--- src/rtl/mem_responder.sv ---
// Single-request memory responder: accepts one CPU load/store, drives a synchronous RAM, returns one response.
// Define MEM_RESP_MMIO_EN to decode 16'hFFFE (switches/LEDs) and 16'hFFFF (cycle counter) as MMIO.
module mem_responder (
   input  logic        clk,
   input  logic        rst_n,
   input  logic        req_valid,
   output logic        req_ready,
   input  logic        req_write,
   input  logic [15:0] req_addr,
   input  logic [15:0] req_wdata,
   output logic        rsp_valid,
   input  logic        rsp_ready,
   output logic [15:0] rsp_data,
   output logic [15:0] ram_addr,
   output logic [15:0] ram_wdata,
   output logic        ram_we,
   input  logic [15:0] ram_rdata,
   input  logic [9:0]  switches,
   output logic [9:0]  leds
);

   typedef enum logic [2:0] {IDLE, RD_ADDR, RD_DATA, WR, RESP} state_t;

   state_t      state, state_nxt;
   logic        accept;
   logic        is_mmio;
   logic [15:0] rd_src;

   // Held in reset while rst_n is low so nothing is accepted before the FSM is live.
   assign req_ready = rst_n && (state == IDLE);
   assign accept    = req_valid && req_ready;
   assign rsp_valid = (state == RESP);
   assign ram_we    = (state == WR) && !is_mmio;

   // NOTE: sequential state uses non-blocking assignments so every register samples pre-edge values.
   always_ff @(posedge clk or negedge rst_n) begin
      if (!rst_n) state <= IDLE;
      else        state <= state_nxt;
   end

   // NOTE: next state defaults to the current state first, so no path through the case infers a latch.
   always_comb begin
      state_nxt = state;
      case (state)
         IDLE:    if (accept) state_nxt = req_write ? WR : RD_ADDR;
         RD_ADDR: state_nxt = RD_DATA;
         RD_DATA: state_nxt = RESP;
         WR:      state_nxt = RESP;
         RESP:    if (rsp_ready) state_nxt = IDLE;
         default: state_nxt = IDLE;
      endcase
   end

   // Request fields are captured only on accept; the load/store choice lives in the state itself.
   always_ff @(posedge clk or negedge rst_n) begin
      if (!rst_n) begin
         ram_addr  <= '0;
         ram_wdata <= '0;
         rsp_data  <= '0;
      end else begin
         if (accept) begin
            ram_addr  <= req_addr;
            ram_wdata <= req_wdata;
         end
         if (state == RD_DATA) rsp_data <= rd_src;
         else if (state == WR) rsp_data <= '0;
      end
   end

`ifdef MEM_RESP_MMIO_EN
   localparam logic [15:0] ADDR_IO  = 16'hFFFE;
   localparam logic [15:0] ADDR_CNT = 16'hFFFF;

   logic [15:0] cycle_cnt;
   logic [9:0]  led_q;

   assign is_mmio = (ram_addr == ADDR_IO) || (ram_addr == ADDR_CNT);
   assign leds    = led_q;

   always_comb begin
      rd_src = ram_rdata;
      if (ram_addr == ADDR_IO)       rd_src = {6'b0, switches};
      else if (ram_addr == ADDR_CNT) rd_src = cycle_cnt;
   end

   // Counter wraps naturally at 16 bits.
   always_ff @(posedge clk or negedge rst_n) begin
      if (!rst_n) cycle_cnt <= '0;
      else        cycle_cnt <= cycle_cnt + 16'd1;
   end

   always_ff @(posedge clk or negedge rst_n) begin
      if (!rst_n)                                 led_q <= '0;
      else if (state == WR && ram_addr == ADDR_IO) led_q <= ram_wdata[9:0];
   end
`else
   logic unused_switches;

   assign is_mmio         = 1'b0;
   assign rd_src          = ram_rdata;
   assign leds            = '0;
   assign unused_switches = ^switches;
`endif

endmodule

--- config.mk ---
export PLATFORM = ihp-sg13g2
export DESIGN_NAME = mem_responder
export DESIGN_NICKNAME = d
export VERILOG_FILES = /design/src/rtl/mem_responder.sv
export SDC_FILE = /design/constraint.sdc
export NUM_CORES = 1
export LEC_CHECK = 0
export BUFFER_PORTS_ARGS = -buffer_cell sg13g2_buf_4
export CAP_MARGIN = 10
export CORE_AREA = 17 17 109 112
export DETAILED_ROUTE_END_ITERATION = 12
export DIE_AREA = 0 0 126 129
export GPL_TIMING_DRIVEN = 0
export PLACE_DENSITY_LB_ADDON = 0.25
export REMOVE_ABC_BUFFERS = 1
export SLEW_MARGIN = 40
export SYNTH_ARGS = -nofsm -noshare
export SYNTH_HDL_FRONTEND = slang
export SYNTH_SLANG_ARGS = --single-unit
--- constraint.sdc ---
create_clock -name clk -period 1 [get_ports clk]
set_input_delay 0.05 -clock clk [delete_from_list [all_inputs] [get_ports clk]]
set_output_delay 0.05 -clock clk [all_outputs]
set_load 0.02 [all_outputs]
==> impl_metrics.env, run 1 <==
export IMPL_slew_limit_headroom=0.9077
export IMPL_status="completed"
export IMPL_dpl_cell_count=282
export IMPL_dpl_hpwl_mm=7.150
export IMPL_ys_seq_area_frac=0.6620
export IMPL_cts_root_buf="buf_4"
export IMPL_finalPower_mw=8.506
export IMPL_hp_start="req_addr[13]"
export IMPL_path_delay_family="buffers and inverters"
export IMPL_tns_ps=0
export IMPL_grt_pass1_vias=1746
export IMPL_avgViaCountPerCell=5.153
export IMPL_fin_crit_sh=0.9743
export IMPL_avgSynthCellArea_sq_um=22.87
export IMPL_syn_cell_area_sq_um=3774
export IMPL_worst_path_max_fanout=5
export IMPL_synth_cells=165
export IMPL_setup_slack_ps=25.72
export IMPL_p_leak_nw=187.2
export IMPL_worst_ep_required_time_ps=1110
export IMPL_max_freq_ghz=1.026
export IMPL_rsz0062_at_grt="yes"
export IMPL_r2r_cells=6
export IMPL_syn2layout_area_growth_pct=73.32
export IMPL_r2r_start="state[1]$_DFFE_PN0P_"
export IMPL_coreArea_sq_um=8317
export IMPL_grt_max_degree=9
export IMPL_die_area_sq_um=16250
export IMPL_ir_drop_mv=12.89
export IMPL_finalHoldViolCount=0
export IMPL_synth_seq_cells=51
export IMPL_synth_area_leaders="dfrbpq_1 (66%), mux2_1 (15%), nand2_1 (6.3%)"
export IMPL_antennaDiodeCount=0
export IMPL_worstPathCellList="nor2_2, nand4_1, buf_2, buf_8, buf_1, mux2_1"
export IMPL_htreeDepth=3
export IMPL_drt_wl_total_mm=9.913
export IMPL_clock_sinks=51
export IMPL_cts_buffer_depth=2
export IMPL_cellPowerDensity_nw_per_um2=1300
export IMPL_nNetsFinal=413
export IMPL_reg2reg_to="ram_wdata[0]$_DFFE_PN0P_"
export IMPL_gp_congestion=0.5286
export IMPL_tritoncts="built"
export IMPL_synth_cell_types=17
export IMPL_max_stage_delay_ps=200
export IMPL_drtAntennaViolNets=0
export IMPL_post_route_util=0.7864
export IMPL_nWellTaps=0
export IMPL_startpoint_type="flop"
export IMPL_antenna_found_initial=0
export IMPL_synth_top_area_frac=0.6620
export IMPL_numCtsBuffers=9
export IMPL_hp_class="input port to flop"
export IMPL_grt_first_pass_wirelength_mm=13.24
export IMPL_tightestPinTransition_ps=231.5
export IMPL_whs_ps=15.16
export IMPL_drt_iter0_markers=109
export IMPL_crit_type="flop to flop"
export IMPL_crit_buf_inv=3
export IMPL_avgRoutedWirePerCell_microns=28.08
export IMPL_synth_area_leader_cell="dfrbpq_1"
export IMPL_max_cap_violations=0
export IMPL_whs_endpoint="ram_addr[13]$_DFFE_PN0P_"
export IMPL_grtUsageTotal=0.07746
export IMPL_dp_worst_setup_slack_ps=-439.5
export IMPL_clock_latency_ps=230
export IMPL_final_cell_mix="buf_4 (111), dfrbpq_1 (49), dlygate4sd3_1 (44)"
export IMPL_vias=1819
export IMPL_drv_slew=0
export IMPL_layout_drive_gt1_share=0.3626
export IMPL_worstPathArrival_ps=1080
export IMPL_numPortBuffers=103
export IMPL_layout_commonest_cell="buf_4"
export IMPL_dpl_cell_area_sq_um=5314
export IMPL_die_h_microns=129
export IMPL_synth_main_ff_cell="dfrbpq_1"
export IMPL_grt_overflow=0
export IMPL_finalSetupViolCount=0
export IMPL_yosysWarningCount=1
export IMPL_skew_ps=8.356
export IMPL_ioPinCount=124
export IMPL_end_kind="flop"
export IMPL_drc=0
export IMPL_fanout_violations=0
export IMPL_first_pass_iters=4
export IMPL_clk_pin_slew_ps=50
export IMPL_rrSetupSlack_ps=30
export IMPL_fin_crit_ps=974.3
export IMPL_critPathSlowestCell="dfrbpq_2"
export IMPL_dieWidth_microns=126
export IMPL_rows=24
export IMPL_min_path_cells=2
export IMPL_design_area_sq_um=6541
export IMPL_initial_utilization=0.4538
export IMPL_layoutNonFillerInstCount=353
## repair_timing
item / CTS / global route
setup endpoints to repair: 38 / 29
setup buffers: 3 / 10
pin swaps: 1 / 2
resized for setup: 19 / 15
endpoints found under the hold margin: 25 / 18
hold buffers: 26 / 18
## worst max path at each step
stage | from | endpoint | depth (start not counted)
2_1_floorplan | state[1]$_DFFE_PN0P_ | ram_addr[0]$_DFFE_PN0P_ | 3
4_1_cts | state[2]$_DFFE_PN0P_ | ram_we | 6
6_report | state[1]$_DFFE_PN0P_ | ram_wdata[0]$_DFFE_PN0P_ | 6
3_3_place_gp | rst_n | ram_addr[14]$_DFFE_PN0P_ | 3
3_5_place_dp | rst_n | ram_addr[7]$_DFFE_PN0P_ | 7
5_1_grt | state[1]$_DFFE_PN0P_ | ram_wdata[0]$_DFFE_PN0P_ | 6
## logic make-up after synthesis
group,count (synthesis),share of synthesized area
AND/OR/NAND/NOR,40,0.08173
buffers and inverters,23,0.05721
multiplexers,32,0.1538
AO/OA/AOI/OAI,18,0.04327
flip-flops,51,0.6620
other,1,0.001923
## sequential cells by signal, indices dropped and copies added (netlist names)
| name | count |
|---|---|
| state | 3 |
| rsp_data | 16 |
| ram_addr | 16 |
| ram_wdata | 16 |
## cell usage after synthesis (3+ instances only)
master    number
buf_1         15
buf_8          3
nand2_1       33
inv_1          4
dfrbpq_1      51
mux2_1        32
o21ai_1       17
## cell type report
type / instances / area [sq um]
repair buffers: 184 / 2731
flip-flops and latches: 51 / 2502
fillers: 308 / 1776
multi-input cells: 90 / 1056
clock buffers: 9 / 130.6
tie cells: 10 / 72.58
clock inverters: 5 / 27.22
inverters: 4 / 21.77
## routing by layer
metal / vias to the layer above / routed length (microns) / share of wire / GRT usage
Metal5: - / 0 / 0 / 0
Metal2: 824 / 5872 / 0.59 / 0.2198
Metal1: 951 / - / - / -
Metal3: 44 / 3760 / 0.38 / 0.1059
Metal4: 0 / 280 / 0.028 / 0
## worst reg2reg max path, stage delays in order, from the launching register on
cell	delay, ps
dfrbpq_2	200
nor2_2	80
nand4_1	120
buf_2	130
buf_8	100
buf_1	80
mux2_1	140
## report_power, final
| group | switching [mW] | total (mW) | internal [mW] |
|---|---|---|---|
| registers | 0.369 | 4.45 | 4.08 |
| clock network | 0.461 | 0.809 | 0.348 |
| logic | 1.41 | 3.25 | 1.84 |
(Power assumes the default switching activity.)
==> run 2, diff against run 1 <==
CTS_CLUSTER_SIZE = 7   (was not set)
PLACE_DENSITY = 0.9   (was not set)
PLACE_DENSITY_LB_ADDON = not set   (was 0.25)
==> run 2 against run 1 <==
Clock power down 3.0%. Register-to-register slack better by 30 ps. Largest power group unchanged. Non-clock buffer count down 14. Global-route usage up 0.30 points. Clock skew is 4.8 ps lower. Combinational power is 7.4% lower. Utilization shrank 3.7 points.
==> impl_metrics.env, run 2 (synthesis results as in run 1) <==
export IMPL_status="completed"
export IMPL_ir_drop_mv=11.16
export IMPL_reg2reg_to="ram_wdata[13]$_DFFE_PN0P_"
export IMPL_skew_ps=3.552
export IMPL_drc=0
export IMPL_avgViaCountPerCell=5.212
export IMPL_numPortBuffers=103
export IMPL_cellPowerDensity_nw_per_um2=1322
export IMPL_grtUsageTotal=0.08047
export IMPL_clock_latency_ps=230
export IMPL_max_cap_violations=0
export IMPL_antennaDiodeCount=0
export IMPL_endpoint="ram_wdata[13]$_DFFE_PN0P_"
export IMPL_clock_sinks=51
export IMPL_cts_root_buf="buf_4"
export IMPL_gp_congestion=0.5385
export IMPL_max_freq_ghz=1.061
export IMPL_die_h_microns=129
export IMPL_startpoint_type="flop"
export IMPL_initial_utilization=0.4538
export IMPL_syn2layout_area_growth_pct=65.24
export IMPL_die_area_sq_um=16250
export IMPL_drt_wl_total_mm=9.679
export IMPL_fin_crit_ps=942.2
export IMPL_nNetsFinal=399
export IMPL_finalHoldViolCount=0
export IMPL_hp_class="input port to flop"
export IMPL_dieWidth_microns=126
export IMPL_design_area_sq_um=6236
export IMPL_r2r_start="state[1]$_DFFE_PN0P_"
export IMPL_rows=24
export IMPL_avgRoutedWirePerCell_microns=28.55
export IMPL_r2r_cells=6
export IMPL_grt_first_pass_wirelength_mm=13.63
export IMPL_first_pass_iters=4
export IMPL_tightestPinTransition_ps=232.1
export IMPL_slew_limit_headroom=0.9074
export IMPL_fanout_violations=0
export IMPL_dpl_cell_area_sq_um=5307
export IMPL_rrSetupSlack_ps=60
export IMPL_coreArea_sq_um=8317
export IMPL_antenna_found_initial=0
export IMPL_layoutNonFillerInstCount=339
export IMPL_drv_slew=0
export IMPL_cts_buffer_depth=2
export IMPL_fin_crit_sh=0.9422
export IMPL_grt_overflow=0
export IMPL_vias=1767
export IMPL_wl_metal2_mm=5.893
export IMPL_wl_metal3_mm=3.657
export IMPL_largestRegisters="ram_addr x16, ram_wdata x16, rsp_data x16"
export IMPL_crit_type="flop to flop"
export IMPL_numCtsBuffers=9
export IMPL_grt_max_degree=9
export IMPL_end_kind="flop"
export IMPL_worstPathArrival_ps=1050
export IMPL_htreeDepth=3
export IMPL_finalSetupViolCount=0
export IMPL_tritoncts="built"
export IMPL_worst_ep_required_time_ps=1110
export IMPL_drt_iter0_markers=95
export IMPL_rsz0062_at_grt="no"
export IMPL_crit_path_start="state[1]$_DFFE_PN0P_"
export IMPL_final_cell_mix="buf_4 (115), dfrbpq_1 (49), dlygate4sd3_1 (42)"
export IMPL_maxUsedRoutingLayer="Metal4"
export IMPL_drtAntennaViolNets=0
export IMPL_dpl_cell_count=281
export IMPL_p_leak_nw=193.5
export IMPL_hp_start="ram_rdata[9]"
export IMPL_ioPinCount=124
export IMPL_finalPower_mw=8.241
export IMPL_clk_pin_slew_ps=50
export IMPL_dpl_hpwl_mm=7.011
export IMPL_layout_commonest_cell="buf_4"
export IMPL_grt_pass1_vias=1793
export IMPL_worst_path_max_fanout=8
export IMPL_routed_wl_metal4_microns=129
export IMPL_nWellTaps=0
export IMPL_layout_drive_gt1_share=0.3687
[run 2: cell types whose count changed in the layout (fill, tap and decap cells not counted), moves of 2 or more]
| cell | previous run | this run |
|---|---|---|
| dlygate4sd3_1 | 44 | 42 |
| buf_1 | 25 | 16 |
| buf_8 | 6 | 2 |
| buf_4 | 111 | 115 |
| buf_16 | 4 | 0 |
[run 2: area by class of cell]
type	instances	area, sq um
Timing Repair Buffer	170	2424
Clock inverter	5	27.22
Sequential cell	51	2502
Tie cell	10	72.58
Inverter	4	21.77
Fill cell	350	2081
Clock buffer	9	130.6
Multi-Input combinational cell	90	1058
[run 2: critical path: stages (launching register included)]
cell,delay (ps)
dfrbpq_2,200
nor2_2,70
nand4_1,100
buf_4,120
buf_8,90
buf_8,90
mux2_1,150
[run 2: how the worst min path moves through the flow]
stage | to | slack, ps | depth (start not counted)
after global placement | state[2]$_DFFE_PN0P_ | 200 | 2
after detailed placement | state[2]$_DFFE_PN0P_ | 210 | 2
after floorplan | state[2]$_DFFE_PN0P_ | 130 | 1
final | rsp_data[9]$_DFFE_PN0P_ | 20 | 3
after CTS | ram_addr[5]$_DFFE_PN0P_ | 0.2 | 2
after global routing | ram_addr[10]$_DFFE_PN0P_ | 4 | 2
[run 2: through the flow]
step / utilization / worst slack (ps) / hold WS [ps] / setup TNS, ps
after floorplan: - / -1082 / 131.4 / -35540
after global placement: 0.6180 / -1914 / 204.3 / -65550
after detailed placement: 0.6381 / -614.6 / 208.1 / -13890
after CTS: 0.7024 / 6.571 / 0.2349 / 0
after global routing: 0.7498 / 11.90 / 4.022 / 0
final: 0.7498 / 57.81 / 17.16 / 0
[run 2: what timing repair did]
| action | CTS | global route |
|---|---|---|
| pin swaps | 1 | 1 |
| setup buffers | 4 | 0 |
| endpoints found under the hold margin | 19 | 23 |
| setup endpoints to repair | 32 | 15 |
| hold buffers | 19 | 23 |
| resized for setup | 12 | 6 |
[run 2: metal layers]
| metal | global-route usage | up-vias |
|---|---|---|
| Metal1 | - | 914 |
| Metal2 | 0.2328 | 828 |
| Metal3 | 0.1068 | 25 |
| Metal4 | 0 | 0 |
| Metal5 | 0 | - |
[run 2: power by group]
| part | total [mW] | internal (mW) | switching, mW |
|---|---|---|---|
| logic | 3.01 | 1.66 | 1.35 |
| registers | 4.45 | 4.08 | 0.365 |
| clock network | 0.785 | 0.347 | 0.438 |
| total | 8.24 | 6.09 | 2.15 |
==> run 3, diff against run 2 <==
CTS_BUF_LIST = sg13g2_buf_16   (was not set)
==> run 3 against run 2 <==
Critical path type unchanged. Critical path depth stayed put. Clock-buffer cell count is the same. Global-route usage down 0.63 points. Power rose by 12%. Highest routed layer unchanged. Register-to-register slack hardly changed. Clock skew down 1.5 ps. Worst hold slack better by 25 ps. Critical endpoint is now ram_addr[8]$_DFFE_PN0P_.
==> impl_metrics.env, run 3 (synthesis results as in run 1) <==
export IMPL_coreArea_sq_um=8317
export IMPL_p_leak_nw=214.2
export IMPL_htreeDepth=3
export IMPL_cts_buffer_depth=2
export IMPL_crit_top_cell="buf_8"
export IMPL_fanout_violations=0
export IMPL_dp_worst_setup_slack_ps=-614.6
export IMPL_drt_wl_total_mm=8.523
export IMPL_finalSetupViolCount=0
export IMPL_rows=24
export IMPL_fin_crit_ps=929.6
export IMPL_die_h_microns=129
export IMPL_fill_cells=374
export IMPL_clk_pin_slew_ps=20
export IMPL_design_area_sq_um=5806
export IMPL_dpl_cell_area_sq_um=5307
export IMPL_first_pass_iters=4
export IMPL_finalHoldViolCount=0
export IMPL_largestRegisters="ram_addr x16, ram_wdata x16, rsp_data x16"
export IMPL_skew_ps=2.100
export IMPL_drc=0
export IMPL_hold_buffers=0
export IMPL_max_freq_ghz=1.076
export IMPL_gp_congestion=0.5385
export IMPL_setup_slack_ps=70.39
export IMPL_r2r_cells=6
export IMPL_vias=1561
export IMPL_grt_first_pass_wirelength_mm=12.56
export IMPL_slew_limit_headroom=0.9055
export IMPL_initial_utilization=0.4538
export IMPL_rsz0062_at_grt="no"
export IMPL_reg2reg_to="ram_addr[8]$_DFFE_PN0P_"
export IMPL_critPathSlowestCell="dfrbpq_1"
export IMPL_nNetsFinal=356
export IMPL_fin_crit_sh=0.9296
export IMPL_ioPinCount=124
export IMPL_clock_sinks=51
export IMPL_dpl_hpwl_mm=7.011
export IMPL_die_area_sq_um=16250
export IMPL_antennaDiodeCount=0
export IMPL_drv_slew=0
export IMPL_layout_commonest_cell="buf_4"
export IMPL_nWellTaps=0
export IMPL_tritoncts="built"
export IMPL_numPortBuffers=103
export IMPL_grtUsageTotal=0.07420
export IMPL_clock_latency_ps=160
export IMPL_worst_path_max_fanout=8
export IMPL_dpl_cell_count=281
export IMPL_end_kind="flop"
export IMPL_grt_pass1_vias=1694
export IMPL_layout_drive_gt1_share=0.4122
export IMPL_grt_max_degree=9
export IMPL_status="completed"
export IMPL_worstPathCellList="nor2_2, nand4_1, buf_4, buf_8, buf_8, mux2_1"
export IMPL_worst_ep_required_time_ps=1040
export IMPL_cellPowerDensity_nw_per_um2=1583
export IMPL_finalPower_mw=9.192
export IMPL_drtAntennaViolNets=0
export IMPL_antenna_found_initial=0
export IMPL_numCtsBuffers=9
export IMPL_final_cell_mix="buf_4 (105), dfrbpq_1 (50), nand2_1 (33)"
export IMPL_worstPathArrival_ps=970
export IMPL_layoutNonFillerInstCount=296
export IMPL_ir_drop_mv=14.15
export IMPL_dieWidth_microns=126
export IMPL_hp_class="input port to flop"
export IMPL_rrSetupSlack_ps=70
export IMPL_endpoint="ram_addr[8]$_DFFE_PN0P_"
export IMPL_avgRoutedWirePerCell_microns=28.79
export IMPL_startpoint_type="flop"
export IMPL_grt_overflow=0
export IMPL_tightestPinTransition_ps=236.9
export IMPL_syn2layout_area_growth_pct=53.85
export IMPL_crit_path_start="state[1]$_DFFE_PN0P_"
export IMPL_cts_root_buf="buf_16"
export IMPL_r2r_start="state[1]$_DFFE_PN0P_"
export IMPL_whs_ps=42.04
export IMPL_max_stage_delay_ps=190
export IMPL_drt_iter0_markers=94
export IMPL_avgViaCountPerCell=5.274
export IMPL_crit_type="flop to flop"
export IMPL_max_cap_violations=0
## run 3: cell type report
class	instances	area [sq um]	area share
Tie cell	10	72.58	0.01250
Inverter	4	21.77	0.003750
Clock inverter	5	27.22	0.004688
Sequential cell	51	2500	0.4306
Timing Repair Buffer	127	1724	0.2969
Clock buffer	9	408.2	0.07031
Multi-Input combinational cell	90	1052	0.1813
## run 3: metrics by stage
| step | TNS, ps | utilization |
|---|---|---|
| 2_1_floorplan | -35540 | - |
| 3_3_place_gp | -65550 | 0.6180 |
| 3_5_place_dp | -13890 | 0.6381 |
| 4_1_cts | 0 | 0.6972 |
| 5_1_grt | 0 | 0.6981 |
| 6_report | 0 | 0.6981 |
## run 3: worst min path at each step
stage / startpoint / endpoint / slack (ps) / depth (start not counted)
4_1_cts: rsp_ready / state[2]$_DFFE_PN0P_ / 40 / 2
5_1_grt: rsp_ready / state[2]$_DFFE_PN0P_ / 40 / 2
2_1_floorplan: rsp_ready / state[2]$_DFFE_PN0P_ / 130 / 1
6_report: rsp_ready / state[2]$_DFFE_PN0P_ / 40 / 2
3_5_place_dp: rsp_ready / state[2]$_DFFE_PN0P_ / 210 / 2
3_3_place_gp: rsp_ready / state[2]$_DFFE_PN0P_ / 200 / 2
## run 3: worst max-delay path: cells and delay by family, from the launching register on
| kind | cells | cell delay (ps) |
|---|---|---|
| buffers and inverters | 3 | 300 |
| DFF | 1 | 190 |
| muxes | 1 | 140 |
| and+or+nand+nor | 2 | 170 |
## run 3: repair_timing
item	in CTS	in global routing
endpoints found under the hold margin	0	0
pin swaps	1	1
setup buffers	3	0
setup endpoints to repair	31	10
resized for setup	11	4
## run 3: metal layers
| layer | wire length (microns) | GRT usage | up-vias |
|---|---|---|---|
| Metal3 | 3490 | 0.1048 | 12 |
| Metal4 | 106 | 0 | 0 |
| Metal2 | 4926 | 0.2060 | 721 |
| Metal1 | - | - | 828 |
| Metal5 | 0 | 0 | - |
## run 3: power breakdown
group | internal (mW) | total, mW | switching (mW)
Combinational | 1.55 | 2.84 | 1.28
Clock | 1.32 | 1.90 | 0.579
Sequential | 4.10 | 4.45 | 0.351
Total | 6.98 | 9.19 | 2.21
